### config.mk
export PLATFORM = asap7
export DESIGN_NAME = memory_arbiter
export DESIGN_NICKNAME = d
export VERILOG_FILES = /design/src/rtl/cpu_types_pkg.sv /design/src/rtl/arb_pick.sv /design/src/rtl/memory_arbiter.sv
export SDC_FILE = /design/constraint.sdc
export NUM_CORES = 1
export LEC_CHECK = 0
export BUFFER_PORTS_ARGS = -buffer_cell BUFx2_ASAP7_75t_R
export CAP_MARGIN = 40
export CORE_MARGIN = 1.2
export CORE_UTILIZATION = 25
export CORNER = TC
export CTS_BUF_LIST = BUFx2_ASAP7_75t_R BUFx4_ASAP7_75t_R BUFx8_ASAP7_75t_R
export DETAILED_ROUTE_END_ITERATION = 12
export GPL_ROUTABILITY_DRIVEN = 0
export GPL_TIMING_DRIVEN = 0
export PLACE_DENSITY = 0.59
export SLEW_MARGIN = 10
export SYNTH_ARGS = -nofsm -noshare
export SYNTH_HDL_FRONTEND = slang
export SYNTH_SLANG_ARGS = --single-unit
### constraint.sdc
# times in ps, capacitances in fF
create_clock -name CLK -period 290 [get_ports CLK]
set_input_delay 29 -clock CLK [delete_from_list [all_inputs] [get_ports CLK]]
set_output_delay 29 -clock CLK [all_outputs]
set_load 10 [all_outputs]
### src/rtl/cpu_types_pkg.sv
// Shared CPU/memory types: RAM status, machine word and arbiter request kinds.
package cpu_types_pkg;

   localparam int WORD_W = 32;

   typedef logic [WORD_W-1:0] word_t;

   typedef enum logic [1:0] {
      FREE   = 2'b00,
      BUSY   = 2'b01,
      ACCESS = 2'b10,
      ERROR  = 2'b11
   } ramstate_t;

   typedef enum logic [1:0] {
      REQ_IREAD  = 2'b00,
      REQ_DREAD  = 2'b01,
      REQ_DWRITE = 2'b10
   } req_kind_t;

   // Two-way round-robin: a lone requester wins, a tie goes to the favoured core.
   function automatic logic rr_pick(input logic [1:0] req, input logic favour);
      return (req == 2'b11) ? favour : req[1];
   endfunction

endpackage

### src/rtl/arb_pick.sv
// Combinational requester selection: data write > data read > instruction read,
// round-robin between cores within a class; data reads are masked while c2c is active.
module arb_pick
   import cpu_types_pkg::*;
(
   input  logic      [1:0] iren_i,
   input  logic      [1:0] dren_i,
   input  logic      [1:0] dwen_i,
   input  logic            c2c_i,
   input  logic            rr_i,
   output logic            vld_o,
   output logic            core_o,
   output req_kind_t       kind_o
);

   logic [1:0] dren_elig;

   assign dren_elig = dren_i & ~{2{c2c_i}};

   always_comb begin
      vld_o  = 1'b1;
      core_o = 1'b0;
      kind_o = REQ_IREAD;
      if (|dwen_i) begin
         kind_o = REQ_DWRITE;
         core_o = rr_pick(dwen_i, rr_i);
      end else if (|dren_elig) begin
         kind_o = REQ_DREAD;
         core_o = rr_pick(dren_elig, rr_i);
      end else if (|iren_i) begin
         kind_o = REQ_IREAD;
         core_o = rr_pick(iren_i, rr_i);
      end else begin
         vld_o = 1'b0;
      end
   end

endmodule

### src/rtl/memory_arbiter.sv
// Two-core arbiter onto a single RAM port: IDLE picks and latches a request, GRANT
// holds the strobe until ACCESS (retrying on ERROR), DONE idles one cycle for the requester.
module memory_arbiter
   import cpu_types_pkg::*;
#(
   parameter int   CPUS    = 2,
   parameter logic RR_INIT = 1'b0
) (
   input  logic            CLK,
   input  logic            nRST,
   input  logic      [1:0] iREN,
   input  word_t           iaddr0,
   input  word_t           iaddr1,
   input  logic      [1:0] dREN,
   input  logic      [1:0] dWEN,
   input  word_t           daddr0,
   input  word_t           daddr1,
   input  word_t           dstore0,
   input  word_t           dstore1,
   input  logic            c2c,
   input  ramstate_t       ramstate,
   input  word_t           ramload,
   output logic      [1:0] iwait,
   output logic      [1:0] dwait,
   output word_t           iload,
   output word_t           dload,
   output word_t           ramaddr,
   output word_t           ramstore,
   output logic            ramREN,
   output logic            ramWEN
);

   localparam int CW = $clog2(CPUS);

   localparam logic [1:0] IDLE  = 2'd0;
   localparam logic [1:0] GRANT = 2'd1;
   localparam logic [1:0] DONE  = 2'd2;

   logic [1:0]    state_q, state_d;
   logic          rr_q, rr_d;
   logic [CW-1:0] core_q, core_d;
   req_kind_t     kind_q, kind_d;
   word_t         addr_q, addr_d;
   word_t         data_q, data_d;

   logic          pick_vld;
   logic          pick_core;
   req_kind_t     pick_kind;
   logic          granted_act;
   logic          done_now;
   logic [1:0]    core_oh;
   logic [1:0]    i_cpl;
   logic [1:0]    d_cpl;

   arb_pick u_pick (
      .iren_i (iREN),
      .dren_i (dREN),
      .dwen_i (dWEN),
      .c2c_i  (c2c),
      .rr_i   (rr_q),
      .vld_o  (pick_vld),
      .core_o (pick_core),
      .kind_o (pick_kind)
   );

   // The granted request must still be held; a dropped request kills the strobe at once.
   always_comb begin
      granted_act = 1'b0;
      case (kind_q)
         REQ_DWRITE: granted_act = dWEN[core_q];
         REQ_DREAD:  granted_act = dREN[core_q];
         default:    granted_act = iREN[core_q];
      endcase
   end

   assign done_now = (state_q == GRANT) && granted_act && (ramstate == ACCESS);
   assign core_oh  = core_q ? 2'b10 : 2'b01;
   assign i_cpl    = (done_now && kind_q == REQ_IREAD) ? core_oh : 2'b00;
   assign d_cpl    = (done_now && kind_q != REQ_IREAD) ? core_oh : 2'b00;

   assign iwait    = iREN & ~i_cpl;
   assign dwait    = (dREN | dWEN) & ~d_cpl;
   assign iload    = ramload;
   assign dload    = ramload;
   assign ramaddr  = addr_q;
   assign ramstore = data_q;
   assign ramREN   = (state_q == GRANT) && granted_act && (kind_q != REQ_DWRITE);
   assign ramWEN   = (state_q == GRANT) && granted_act && (kind_q == REQ_DWRITE);

   always_comb begin
      state_d = state_q;
      rr_d    = rr_q;
      core_d  = core_q;
      kind_d  = kind_q;
      addr_d  = addr_q;
      data_d  = data_q;
      case (state_q)
         IDLE: begin
            if (pick_vld) begin
               state_d = GRANT;
               core_d  = pick_core;
               kind_d  = pick_kind;
               data_d  = pick_core ? dstore1 : dstore0;
               if (pick_kind == REQ_IREAD) begin
                  addr_d = pick_core ? iaddr1 : iaddr0;
               end else begin
                  addr_d = pick_core ? daddr1 : daddr0;
               end
            end
         end
         GRANT: begin
            if (!granted_act) begin
               state_d = IDLE;
            end else if (ramstate == ACCESS) begin
               state_d = DONE;
               rr_d    = ~core_q;
            end
         end
         default: state_d = IDLE;
      endcase
   end

   always_ff @(posedge CLK or negedge nRST) begin
      if (!nRST) begin
         state_q <= IDLE;
         rr_q    <= RR_INIT;
         core_q  <= '0;
         kind_q  <= REQ_IREAD;
         addr_q  <= '0;
         data_q  <= '0;
      end else begin
         state_q <= state_d;
         rr_q    <= rr_d;
         core_q  <= core_d;
         kind_q  <= kind_d;
         addr_q  <= addr_d;
         data_q  <= data_d;
      end
   end

endmodule

### asap7_excerpts/config.mk
# From asap7/config.mk (excerpt)
# A value set with ?= is a default, which the design's own settings replace.
export DONT_USE_CELLS          = *x1p*_ASAP7* *xp*_ASAP7*
export DONT_USE_CELLS          += SDF* ICG*
export PLACE_DENSITY ?= 0.60
export MIN_ROUTING_LAYER       ?= M2
export MIN_CLK_ROUTING_LAYER   ?= M4
export MAX_ROUTING_LAYER       ?= M7
### asap7_excerpts/tech.lef
# From asap7/lef/asap7_tech_1x_201209.lef (excerpt)
LAYER M1
  TYPE ROUTING ;
  DIRECTION VERTICAL ;
  PITCH 0.036 ;
  WIDTH 0.018 ;
END M1
LAYER M2
  TYPE ROUTING ;
  DIRECTION HORIZONTAL ;
  WIDTH 0.018 ;
  PITCH 0.045 0.036 ;
END M2
LAYER M3
  TYPE ROUTING ;
  DIRECTION VERTICAL ;
  PITCH 0.036 ;
  WIDTH 0.018 ;
END M3
LAYER M4
  TYPE ROUTING ;
  DIRECTION HORIZONTAL ;
  PITCH 0.048 ;
  WIDTH 0.024 ;
END M4
LAYER M5
  TYPE ROUTING ;
  DIRECTION VERTICAL ;
  PITCH 0.048 ;
  WIDTH 0.024 ;
END M5
LAYER M6
  TYPE ROUTING ;
  DIRECTION HORIZONTAL ;
  PITCH 0.064 ;
  WIDTH 0.032 ;
END M6
LAYER M7
  TYPE ROUTING ;
  DIRECTION VERTICAL ;
  PITCH 0.064 ;
  WIDTH 0.032 ;
  TYPE ROUTING ;
  DIRECTION VERTICAL ;
END M7
# From asap7/lef/asap7sc7p5t_28_R_1x_220121a.lef (excerpt)
SITE asap7sc7p5t
  CLASS CORE ;
  SIZE 0.054 BY 0.270 ;
END asap7sc7p5t
### asap7_excerpts/setRC.tcl
# From asap7/setRC.tcl (excerpt)
# kohm/um and fF/um, for estimates until the routed wires are extracted.
set_layer_rc -layer M2 -resistance 4.62311E-02 -capacitance 1.84542E-01
set_layer_rc -layer M3 -resistance 3.63251E-02 -capacitance 1.53955E-01
set_layer_rc -layer M4 -resistance 2.03083E-02 -capacitance 1.89434E-01
set_layer_rc -layer M5 -resistance 1.93005E-02 -capacitance 1.71593E-01
set_layer_rc -layer M6 -resistance 1.18619E-02 -capacitance 1.76146E-01
set_layer_rc -layer M7 -resistance 1.25311E-02 -capacitance 1.47030E-01
set_wire_rc -signal -resistance 3.23151E-02 -capacitance 1.73323E-01
set_wire_rc -clock -resistance 5.13971E-02 -capacitance 1.44549E-01
### asap7_excerpts/cells.lib
/* An excerpt, not the whole library; the values are those that the flow read. Cells: for some kinds
   of gate, the type with the most total area after synthesis. Some cells of the worst setup path
   after synthesis are included. Some of that path's arcs have their delay table, with only the
   index points near the path's slews and loads. Of an arc's conditions, only those that set its
   delay on the path are kept. Further tables are examples, with their first few index points only.
   All files have the units and conditions of the first. Everything else is left out. */
/* asap7/lib/NLDM/asap7sc7p5t_AO_RVT_TT_nldm_211120.lib.gz */
library (asap7sc7p5t_AO_RVT_TT_nldm_211120) {
  delay_model : table_lookup;
  capacitive_load_unit (1,ff);
  leakage_power_unit : "1pW";
  time_unit : "1ps";
  voltage_unit : "1V";
  input_threshold_pct_fall : 50;
  input_threshold_pct_rise : 50;
  nom_temperature : 25;
  nom_voltage : 0.7;
  output_threshold_pct_fall : 50;
  output_threshold_pct_rise : 50;
  slew_lower_threshold_pct_fall : 10;
  slew_lower_threshold_pct_rise : 10;
  slew_upper_threshold_pct_fall : 90;
  slew_upper_threshold_pct_rise : 90;
  operating_conditions (PVT_0P7V_25C) {
    process : 1;
    temperature : 25;
    voltage : 0.7;
  }
  lu_table_template (delay_template_7x7_x1) {
    variable_1 : input_net_transition;
    variable_2 : total_output_net_capacitance;
  }
  cell (AO221x1_ASAP7_75t_R) {
    area : 0.1458;
    pin (Y) {
      direction : output;
      function : "(A1 * A2) + (B1 * B2) + (C)";
      max_capacitance : 46.08;
      timing () {
        related_pin : "A2";
        timing_sense : positive_unate;
        timing_type : combinational;
        when : "(A1 * B1 * !B2 * !C)";
        cell_fall (delay_template_7x7_x1) {
          index_1 ("10, 20, 40");
          index_2 ("1.44, 2.88, 5.76");
          values ( \
            "34.3262, 40.2662, 50.5874", \
            "36.5586, 42.5101, 52.8192", \
            "40.4554, 46.4079, 56.742" \
          );
        }
      }
    }
    pin (A1) {
      direction : input;
      capacitance : 0.47191;
      rise_capacitance : 0.464921;
      fall_capacitance : 0.47191;
    }
    pin (A2) {
      direction : input;
      capacitance : 0.437606;
      rise_capacitance : 0.435392;
      fall_capacitance : 0.437606;
    }
    pin (B1) {
      direction : input;
      capacitance : 0.517836;
      rise_capacitance : 0.517645;
      fall_capacitance : 0.517836;
    }
    pin (B2) {
      direction : input;
      capacitance : 0.484954;
      rise_capacitance : 0.484954;
      fall_capacitance : 0.479405;
    }
    pin (C) {
      direction : input;
      capacitance : 0.481658;
      rise_capacitance : 0.475252;
      fall_capacitance : 0.481658;
    }
  }
  cell (AOI221x1_ASAP7_75t_R) {
    area : 0.20412;
    leakage_power () {
      value : 109.734;
    }
    pin (Y) {
      direction : output;
      function : "(!A1 * !B1 * !C) + (!A1 * !B2 * !C) + (!A2 * !B1 * !C) + (!A2 * !B2 * !C)";
      max_capacitance : 46.08;
    }
    pin (A1) {
      direction : input;
      capacitance : 0.882277;
      rise_capacitance : 0.86557;
      fall_capacitance : 0.882277;
    }
    pin (A2) {
      direction : input;
      capacitance : 0.835462;
      rise_capacitance : 0.826787;
      fall_capacitance : 0.835462;
    }
    pin (B1) {
      direction : input;
      capacitance : 0.88196;
      rise_capacitance : 0.869518;
      fall_capacitance : 0.88196;
    }
    pin (B2) {
      direction : input;
      capacitance : 0.841105;
      rise_capacitance : 0.8349;
      fall_capacitance : 0.841105;
    }
    pin (C) {
      direction : input;
      capacitance : 0.869254;
      rise_capacitance : 0.869254;
      fall_capacitance : 0.868518;
    }
  }
}
/* asap7/lib/NLDM/asap7sc7p5t_INVBUF_RVT_TT_nldm_220122.lib.gz */
library (asap7sc7p5t_INVBUF_RVT_TT_nldm_211120) {
  lu_table_template (delay_template_7x7_x1) {
    variable_1 : input_net_transition;
    variable_2 : total_output_net_capacitance;
  }
  cell (BUFx2_ASAP7_75t_R) {
    area : 0.0729;
    leakage_power () {
      value : 136.426;
    }
    pin (Y) {
      direction : output;
      function : "A";
      max_capacitance : 92.16;
      timing () {
        related_pin : "A";
        timing_sense : positive_unate;
        timing_type : combinational;
        cell_rise (delay_template_7x7_x1) {
          index_1 ("5, 10, 20");
          index_2 ("1.44, 2.88, 5.76");
          values ( \
            "17.1391, 20.4947, 26.5415", \
            "18.9382, 22.2233, 28.3809", \
            "22.2077, 25.515, 31.5351" \
          );
        }
      }
    }
    pin (A) {
      direction : input;
      capacitance : 0.534279;
      rise_capacitance : 0.534279;
      fall_capacitance : 0.53423;
    }
  }
}
/* asap7/lib/NLDM/asap7sc7p5t_OA_RVT_TT_nldm_211120.lib.gz */
library (asap7sc7p5t_OA_RVT_TT_nldm_211120) {
  cell (OA211x2_ASAP7_75t_R) {
    area : 0.11664;
    leakage_power () {
      value : 158.446;
    }
    pin (Y) {
      direction : output;
      function : "(A1 * B * C) + (A2 * B * C)";
      max_capacitance : 92.16;
    }
    pin (A1) {
      direction : input;
      capacitance : 0.488092;
      rise_capacitance : 0.483123;
      fall_capacitance : 0.488092;
    }
    pin (A2) {
      direction : input;
      capacitance : 0.516908;
      rise_capacitance : 0.516651;
      fall_capacitance : 0.516908;
    }
    pin (B) {
      direction : input;
      capacitance : 0.393812;
      rise_capacitance : 0.393812;
      fall_capacitance : 0.387549;
    }
    pin (C) {
      direction : input;
      capacitance : 0.404454;
      rise_capacitance : 0.404454;
      fall_capacitance : 0.395856;
    }
  }
}
/* asap7/lib/NLDM/asap7sc7p5t_SEQ_RVT_TT_nldm_220123.lib */
library (asap7sc7p5t_SEQ_RVT_TT_nldm_220123) {
  lu_table_template (delay_template_7x7) {
    variable_1 : input_net_transition;
    variable_2 : total_output_net_capacitance;
  }
  power_lut_template (passive_power_template_7x1) {
    variable_1 : input_transition_time;
  }
  cell (DFFASRHQNx1_ASAP7_75t_R) {
    area : 0.37908;
    leakage_power () {
      value : 288.555;
    }
    pin (QN) {
      direction : output;
      function : "IQN";
      max_capacitance : 46.08;
      timing () {
        related_pin : "CLK";
        timing_sense : non_unate;
        timing_type : rising_edge;
        cell_rise (delay_template_7x7) {
          index_1 ("5, 10");
          index_2 ("0.72, 1.44, 2.88");
          values ( \
            "51.286, 56.4726, 65.0016", \
            "53.0107, 58.1956, 66.7304" \
          );
        }
      }
    }
    pin (CLK) {
      direction : input;
      capacitance : 0.462899;
      rise_capacitance : 0.462899;
      fall_capacitance : 0.461096;
      internal_power () {
        when : "(!D * !RESETN * !SETN * !QN)";
        rise_power (passive_power_template_7x1) {
          index_1 ("5, 10");
          values ( \
            "0.267014, 0.264108" \
          );
        }
      }
    }
    pin (D) {
      direction : input;
      capacitance : 0.561679;
      rise_capacitance : 0.561679;
      fall_capacitance : 0.558755;
    }
    pin (RESETN) {
      direction : input;
      capacitance : 0.73979;
      rise_capacitance : 0.73979;
      fall_capacitance : 0.737324;
    }
    pin (SETN) {
      direction : input;
      capacitance : 1.07945;
      rise_capacitance : 1.07724;
      fall_capacitance : 1.07945;
    }
    ff (IQN,IQNN) {
      clear : "!SETN";
      clocked_on : "CLK";
      next_state : "!D";
      preset : "!RESETN";
    }
  }
}
/* asap7/lib/NLDM/asap7sc7p5t_SIMPLE_RVT_TT_nldm_211120.lib.gz */
library (asap7sc7p5t_SIMPLE_RVT_TT_nldm_211120) {
  lu_table_template (delay_template_7x7_x1) {
    variable_1 : input_net_transition;
    variable_2 : total_output_net_capacitance;
  }
  cell (AND4x1_ASAP7_75t_R) {
    area : 0.10206;
    pin (Y) {
      direction : output;
      function : "(A * B * C * D)";
      max_capacitance : 46.08;
      timing () {
        related_pin : "C";
        timing_sense : positive_unate;
        timing_type : combinational;
        cell_rise (delay_template_7x7_x1) {
          index_1 ("20, 40, 80");
          index_2 ("5.76, 11.52, 23.04");
          values ( \
            "55.3747, 78.5189, 124.06", \
            "58.8373, 81.9957, 127.555", \
            "64.4859, 87.8195, 133.384" \
          );
        }
      }
    }
    pin (A) {
      direction : input;
      capacitance : 0.59462;
      rise_capacitance : 0.593463;
      fall_capacitance : 0.59462;
    }
    pin (B) {
      direction : input;
      capacitance : 0.552521;
      rise_capacitance : 0.552521;
      fall_capacitance : 0.541169;
    }
    pin (C) {
      direction : input;
      capacitance : 0.549304;
      rise_capacitance : 0.549304;
      fall_capacitance : 0.53609;
    }
    pin (D) {
      direction : input;
      capacitance : 0.567779;
      rise_capacitance : 0.567779;
      fall_capacitance : 0.554802;
    }
  }
  cell (NAND2x1_ASAP7_75t_R) {
    area : 0.08748;
    leakage_power () {
      value : 91.2355;
    }
    pin (Y) {
      direction : output;
      function : "(!A) + (!B)";
      max_capacitance : 46.08;
    }
    pin (A) {
      direction : input;
      capacitance : 0.990183;
      rise_capacitance : 0.990183;
      fall_capacitance : 0.953971;
    }
    pin (B) {
      direction : input;
      capacitance : 0.990331;
      rise_capacitance : 0.988843;
      fall_capacitance : 0.990331;
    }
  }
}
=== Word level (Yosys, flattened, before mapping) ===
Cells that the tools add are included.

* Register bits: 70
* Bits of input ports: 235

* $lt $le $gt $ge: 1
* Reductions and logical operators: 16
* Equality and inequality tests: 10
* Muxes and demuxes: 29
* Bitwise logic cells: 8

{| class="wikitable"
|+ Operators by type and width
! operator !! number
|-
| two-way mux 32 bit || 4
|-
| two-way mux 1 bit || 16
|-
| two-way mux 2 bit || 7
|-
| equality test 2 bit, second input constant || 5
|-
| AND 2 bit || 3
|-
| logical AND 1 bit || 6
|-
| logical NOT 2 bit || 3
|-
| inverter 2 bit || 3
|-
| OR reduction 2 bit || 3
|-
| equality test 2 x 1 -> 1 bit, second input constant || 2
|-
| inequality test 2 bit, second input constant || 2
|-
| case mux 2 bit (2 select lines) || 1
|-
| AND reduction 2 bit || 2
|-
| inequality test 3 x 2 -> 1 bit, second input constant || 1
|-
| AND reduction 3 bit || 1
|-
| less-than comparator 1 x 2 -> 1 bit, second input constant || 1
|-
| OR 2 bit || 1
|-
| case mux 1 bit (2 select lines) || 1
|-
| nonzero test 2 bit || 1
|-
| inverter 1 bit || 1
|}

=== Depth between registers and ports, before layout ===
* Word-level depth: 9
* Depth in mapped cells: 8
* Mapped depth without buffers: 5

=== Cells and area by module ===
Synthesis repeated with hierarchy kept, for this count alone.

* Cell total of the unflattened synthesis: 685
* Area, all modules: 77.828 µm²

{| class="wikitable"
|+ By module, submodules not included
! module !! area each (µm²) !! times used !! cells each
|-
| memory_arbiter || 76.355 || 1 || 670
|-
| arb_pick || 1.473 || 1 || 15
|}

=== Worst setup path before layout ===
No wires, ideal clock.

* Kind: flip-flop to output port
* Start point: register core_q
* End point: output port ramWEN
* Path buffers: 1
* Setup slack: -3.7 ps
* Stages on the path, launching flop included: 7
* Arrival time: 264.7 ps
* Cell sequence: DFFASRHQNx1 BUFx2 INVx1 OA211x2 AO221x1 NAND2x1 AND4x1

* Cells in the longest elaborated chain, start to end: 5
* Elaborated cells on any way between the ends: 9

{| class="wikitable"
|+ RTL lines
! item !! RTL line !! source
|-
| from (decl) || memory_arbiter.sv:41 || <nowiki>logic [CW-1:0] core_q, core_d;</nowiki>
|-
| from (signal assigned) || memory_arbiter.sv:134 || <nowiki>core_q <= core_d;</nowiki>
|-
| two-way mux 1 bit, on equally long branches (2 in a row) || memory_arbiter.sv:72, memory_arbiter.sv:70, memory_arbiter.sv:71 ||
|-
| case mux 1 bit (2 select lines) * || memory_arbiter.sv:69 || <nowiki>case (kind_q)</nowiki>
|-
| logical AND 1 bit * (2 in a row) || memory_arbiter.sv:88 || <nowiki>assign ramWEN = (state_q == GRANT) && granted_act && (kind_q == REQ_DWRITE);</nowiki>
|-
| to (decl) || memory_arbiter.sv:30 || <nowiki>output logic ramWEN</nowiki>
|}

Every way passes the cells marked *; elsewhere a longest branch is shown, timed or not. The select of a mux whose other input is x is not followed.

=== Final worst setup path ===
* Start point: register core_q
* End point: output port dwait[0]

* Cells in the longest elaborated chain, start to end: 9
* Elaborated cells on any way between the ends: 14

{| class="wikitable"
|+ RTL lines
! item !! RTL line !! source
|-
| two-way mux 1 bit, on equally long branches (2 in a row) || memory_arbiter.sv:72, memory_arbiter.sv:70, memory_arbiter.sv:71 ||
|-
| case mux 1 bit (2 select lines) || memory_arbiter.sv:69 ||
|-
| logical AND 1 bit (2 in a row) || memory_arbiter.sv:76 || <nowiki>assign done_now = (state_q == GRANT) && granted_act && (ramstate == ACCESS);</nowiki>
|-
| logical AND 1 bit || memory_arbiter.sv:79 || <nowiki>assign d_cpl = (done_now && kind_q != REQ_IREAD) ? core_oh : 2'b00;</nowiki>
|-
| two-way mux 2 bit * || memory_arbiter.sv:79 ||
|-
| inverter 2 bit * || memory_arbiter.sv:82 || <nowiki>assign dwait = (dREN | dWEN) & ~d_cpl;</nowiki>
|-
| AND 2 bit * || memory_arbiter.sv:82 ||
|-
| to (decl) || memory_arbiter.sv:24 || <nowiki>output logic [1:0] dwait,</nowiki>
|}

Marked as above.

=== Use of the excerpt's cells after synthesis ===
{| class="wikitable"
|+ Cells by type
! library cell !! number !! area of all instances (µm²)
|-
| DFFASRHQNx1 || 70 || 26.536
|-
| OA211x2 || 96 || 11.197
|-
| NAND2x1 || 106 || 9.273
|-
| BUFx2 || 120 || 8.748
|-
| AOI221x1 || 32 || 6.532
|-
| AND4x1 || 2 || 0.204
|-
| AO221x1 || 1 || 0.146
|-
| types not in the excerpt (23) || 288 || 24.042
|-
| total || 715 || 86.678
|}

=== Cell delays on the worst setup path before layout ===
No wires, ideal clock.

* Kind: flip-flop to output port
* Clock arrival at the launching flip-flop: 0.0 ps

{| class="wikitable"
|+ Arcs
! library cell !! arc !! edges !! input transition (ps) !! load capacitance (fF) !! arc delay (ps) !! arrival at the output (ps)
|-
| DFFASRHQNx1 || CLK to QN || rise to rise || 0.0 || 0.53 || 48.2 || 48.2
|-
| BUFx2 || A to Y || rise to rise || 17.2 || 5.09 || 29.3 || 77.5
|-
| INVx1 || A to Y || rise to fall || 26.1 || 3.43 || 22.1 || 99.6
|-
| OA211x2 || A1 to Y || fall to fall || 27.8 || 0.44 || 34.4 || 134.0
|-
| AO221x1 || A2 to Y || fall to fall || 12.2 || 2.46 || 39.0 || 173.1
|-
| NAND2x1 || B to Y || fall to rise || 23.6 || 1.66 || 18.7 || 191.8
|-
| AND4x1 || C to Y || rise to rise || 22.9 || 10.00 || 72.9 || 264.7
|}

* Arrival time: 264.7 ps
* Data required time: 261.0 ps
* Setup slack: -3.7 ps

==> impl_metrics.json <==
{
  "ys_types": 30,
  "fmax_ghz": 2.86,
  "ir_drop_mv": 4.22,
  "switching_share": 0.522,
  "ys_seq_area_frac": 0.306,
  "place_hpwl_mm": 2.55,
  "num_vias": 8868,
  "synthArstFlopShare": 1.00,
  "p_leak_uw": 0.0949,
  "core_area_um2": 341,
  "clkPwrFrac": 0.073,
  "synth_top_area_frac": 0.306,
  "root_buffer": "BUFx4",
  "slew_viol_final": 0,
  "grt_usage": 0.0853,
  "critPathRequiredTime_ps": 261,
  "grt_max_degree": 30,
  "cp-end-kind": "primary output",
  "drc_errors": 0,
  "timing.final.crit_share": 1.20,
  "diodes": 0,
  "rrSetupSlack_ps": 13,
  "combPwrFrac": 0.694,
  "cts_tree": "built",
  "netlist_top_cells_area": "DFFASRHQNx1, OA211x2, NAND2x1",
  "drt-total-wl_mm": 3.27,
  "grt_pass1_wl_mm": 4.63,
  "cp_max_fo": 6,
  "max_cap_violations": 0,
  "grt_pass1_vias": 8466,
  "ys_top_cells_by_count": "BUFx2, NAND2x1, INVx1",
  "hp-class": "in2reg",
  "clockBufferDepth": 2,
  "fin_ws_ps": -59.1,
  "setup_violations": 6,
  "p_int_uw": 1260,
  "synthesis.area_um2": 86.7,
  "final_cells": 1369,
  "drive_above_1_share": 0.593,
  "yosys.area.top_type": "DFFASRHQNx1",
  "outcome": "complete, but fails checks",
  "path_clk_slew_ps": 27,
  "seq_power_share": 0.233,
  "dr.pass1.iters": 4,
  "yosys_warnings": 1,
  "slew_headroom": 0.735,
  "cts.sinks": 70,
  "hold_ws_ps": 4.30,
  "die_y_um": 21.0,
  "cts.htree.levels": 3,
  "p_total_uw": 2630,
  "start_util": 0.254,
  "drt_iter0_drc": 110,
  "violations": "negative setup slack",
  "numCtsBuffers": 9,
  "die_area_um2": 442,
  "synth.most_common_cell": "BUFx2",
  "fp-row-count": 68,
  "nets": 1463,
  "syn2layout_area_growth_pct": 48.0,
  "synth_flop_cell": "DFFASRHQNx1",
  "ant_nets": 0,
  "rsz0062_at_grt": "true",
  "die_w_um": 21.0,
  "worstMarginPinSlew_ps": 84.8,
  "clk_latency_ps": 65,
  "synth-seq-cells": 70,
  "min_period_ps": 349,
  "synthCells": 715,
  "gr-total-overflow": 0,
  "powerDensity_nw_per_um2": 20500,
  "crit_arrival_ps": 320,
  "dp_cells": 1257,
  "hold_viol_final": 0,
  "crit_path_start_kind": "flip-flop",
  "post_drt_wl_per_cell_um": 2.39,
  "port_buffers": 335,
  "power.switching_uw": 1370,
  "pin_count": 369,
  "post_drt_via_cell_ratio": 6.48,
  "finalClockSkew_ps": 4.19,
  "avgSynthCellArea_um2": 0.121,
  "worstSetupPathType": "reg2out"
}
[power by group through the flow]
stage	Combinational [µW]	Sequential (µW)	Clock [µW]
floorplan	1410	605	0
global placement	1760	620	0
detailed placement	1770	617	0
CTS	1820	612	200
global route	1900	623	207
finish	1830	613	192
[metrics by stage]
| step | cell area, µm² | utilization | setup WS (ps) | setup TNS (ps) |
|---|---|---|---|---|
| after floorplan | 89.7 | - | 1.21 | 0 |
| after global placement | 118 | 0.346 | -32.4 | -869 |
| after detailed placement | 119 | 0.348 | -33.2 | -867 |
| after CTS | 127 | 0.373 | -64.9 | -354 |
| after global routing | 128 | 0.376 | -71.5 | -397 |
| final | 128 | 0.376 | -59.1 | -318 |
[registers in the layout, indices dropped and copies added (netlist names)]
signal / flops
rr_q: 1
ramaddr: 32
state_q: 2
core_q: 1
kind_q: 2
ramstore: 32
[per-layer routing]
metal  up-vias  global-route usage  wire length (µm)
M7           -                   0                 0
M6           0                   0                 0
M5           0              0.0419               277
M4         223              0.0485               492
M3         712               0.148              1330
M2        4576               0.185              1180
M1        3357                   -                 -
[layout make-up]
type	instances	area, µm²
Tap cell	136	3.97
Clock inverter	6	0.437
Fill cell	1808	213
Inverter	105	4.68
Timing Repair Buffer	433	32.7
Clock buffer	10	1.09
Multi-Input combinational cell	408	45.1
Tie cell	70	3.06
Buffer	131	10.7
Sequential cell	70	26.5
[worst max-delay path: stages, from the launching register on]
cell and delay [ps]:
DFFASRHQNx1 62, BUFx6f 24, INVx5 8, OA211x2 30, AO221x1 39, AO21x2 34
OA22x2 30, BUFx6f 22
[cell families (layout without fill, tap and decap cells)]
family	count (synthesis)	count (layout)	share of synthesized area
other	1	70	0.000505
DFF	70	70	0.306
and+or+nand+nor	192	192	0.201
buffers and inverters	236	685	0.175
AOI/OAI and AO/OA	216	216	0.318
[layout by cell type (no fill, tap or decap), drive strengths merged, types with 2 or more instances in the layout]
cell	n
OAI21	33
OA211	96
OR2	4
OA21	38
AOI211	2
AND2	4
NAND2	106
OR4	32
NOR2	8
AOI221	32
DFFASRHQN	70
AND4	2
TIEHI	70
INV	111
OR3	34
BUF	574
AOI21	4
AO21	6
[final timing paths]
path | start | to | cells after the start
max in group asynchronous | nRST | ramaddr[6] | 6
worst min-delay path | daddr0[20] | ramaddr[20] | 4
worst max-delay path | core_q | dwait[0] | 7
min in group asynchronous | nRST | ramstore[19] | 5
worst max register to register | rr_q | ramstore[8] | 6
worst min register to register | ramaddr[28] | ramaddr[28] | 1
[repair_timing]
item | 4_1_cts | 5_1_grt
resized for setup | 27 | 6
endpoints found under the hold margin | 60 | 2
hold buffers | 82 | 2
setup endpoints to repair | 6 | 46
pin swaps | 8 | 7
setup buffers | 5 | 7
Power figures use the tool's default switching activity.
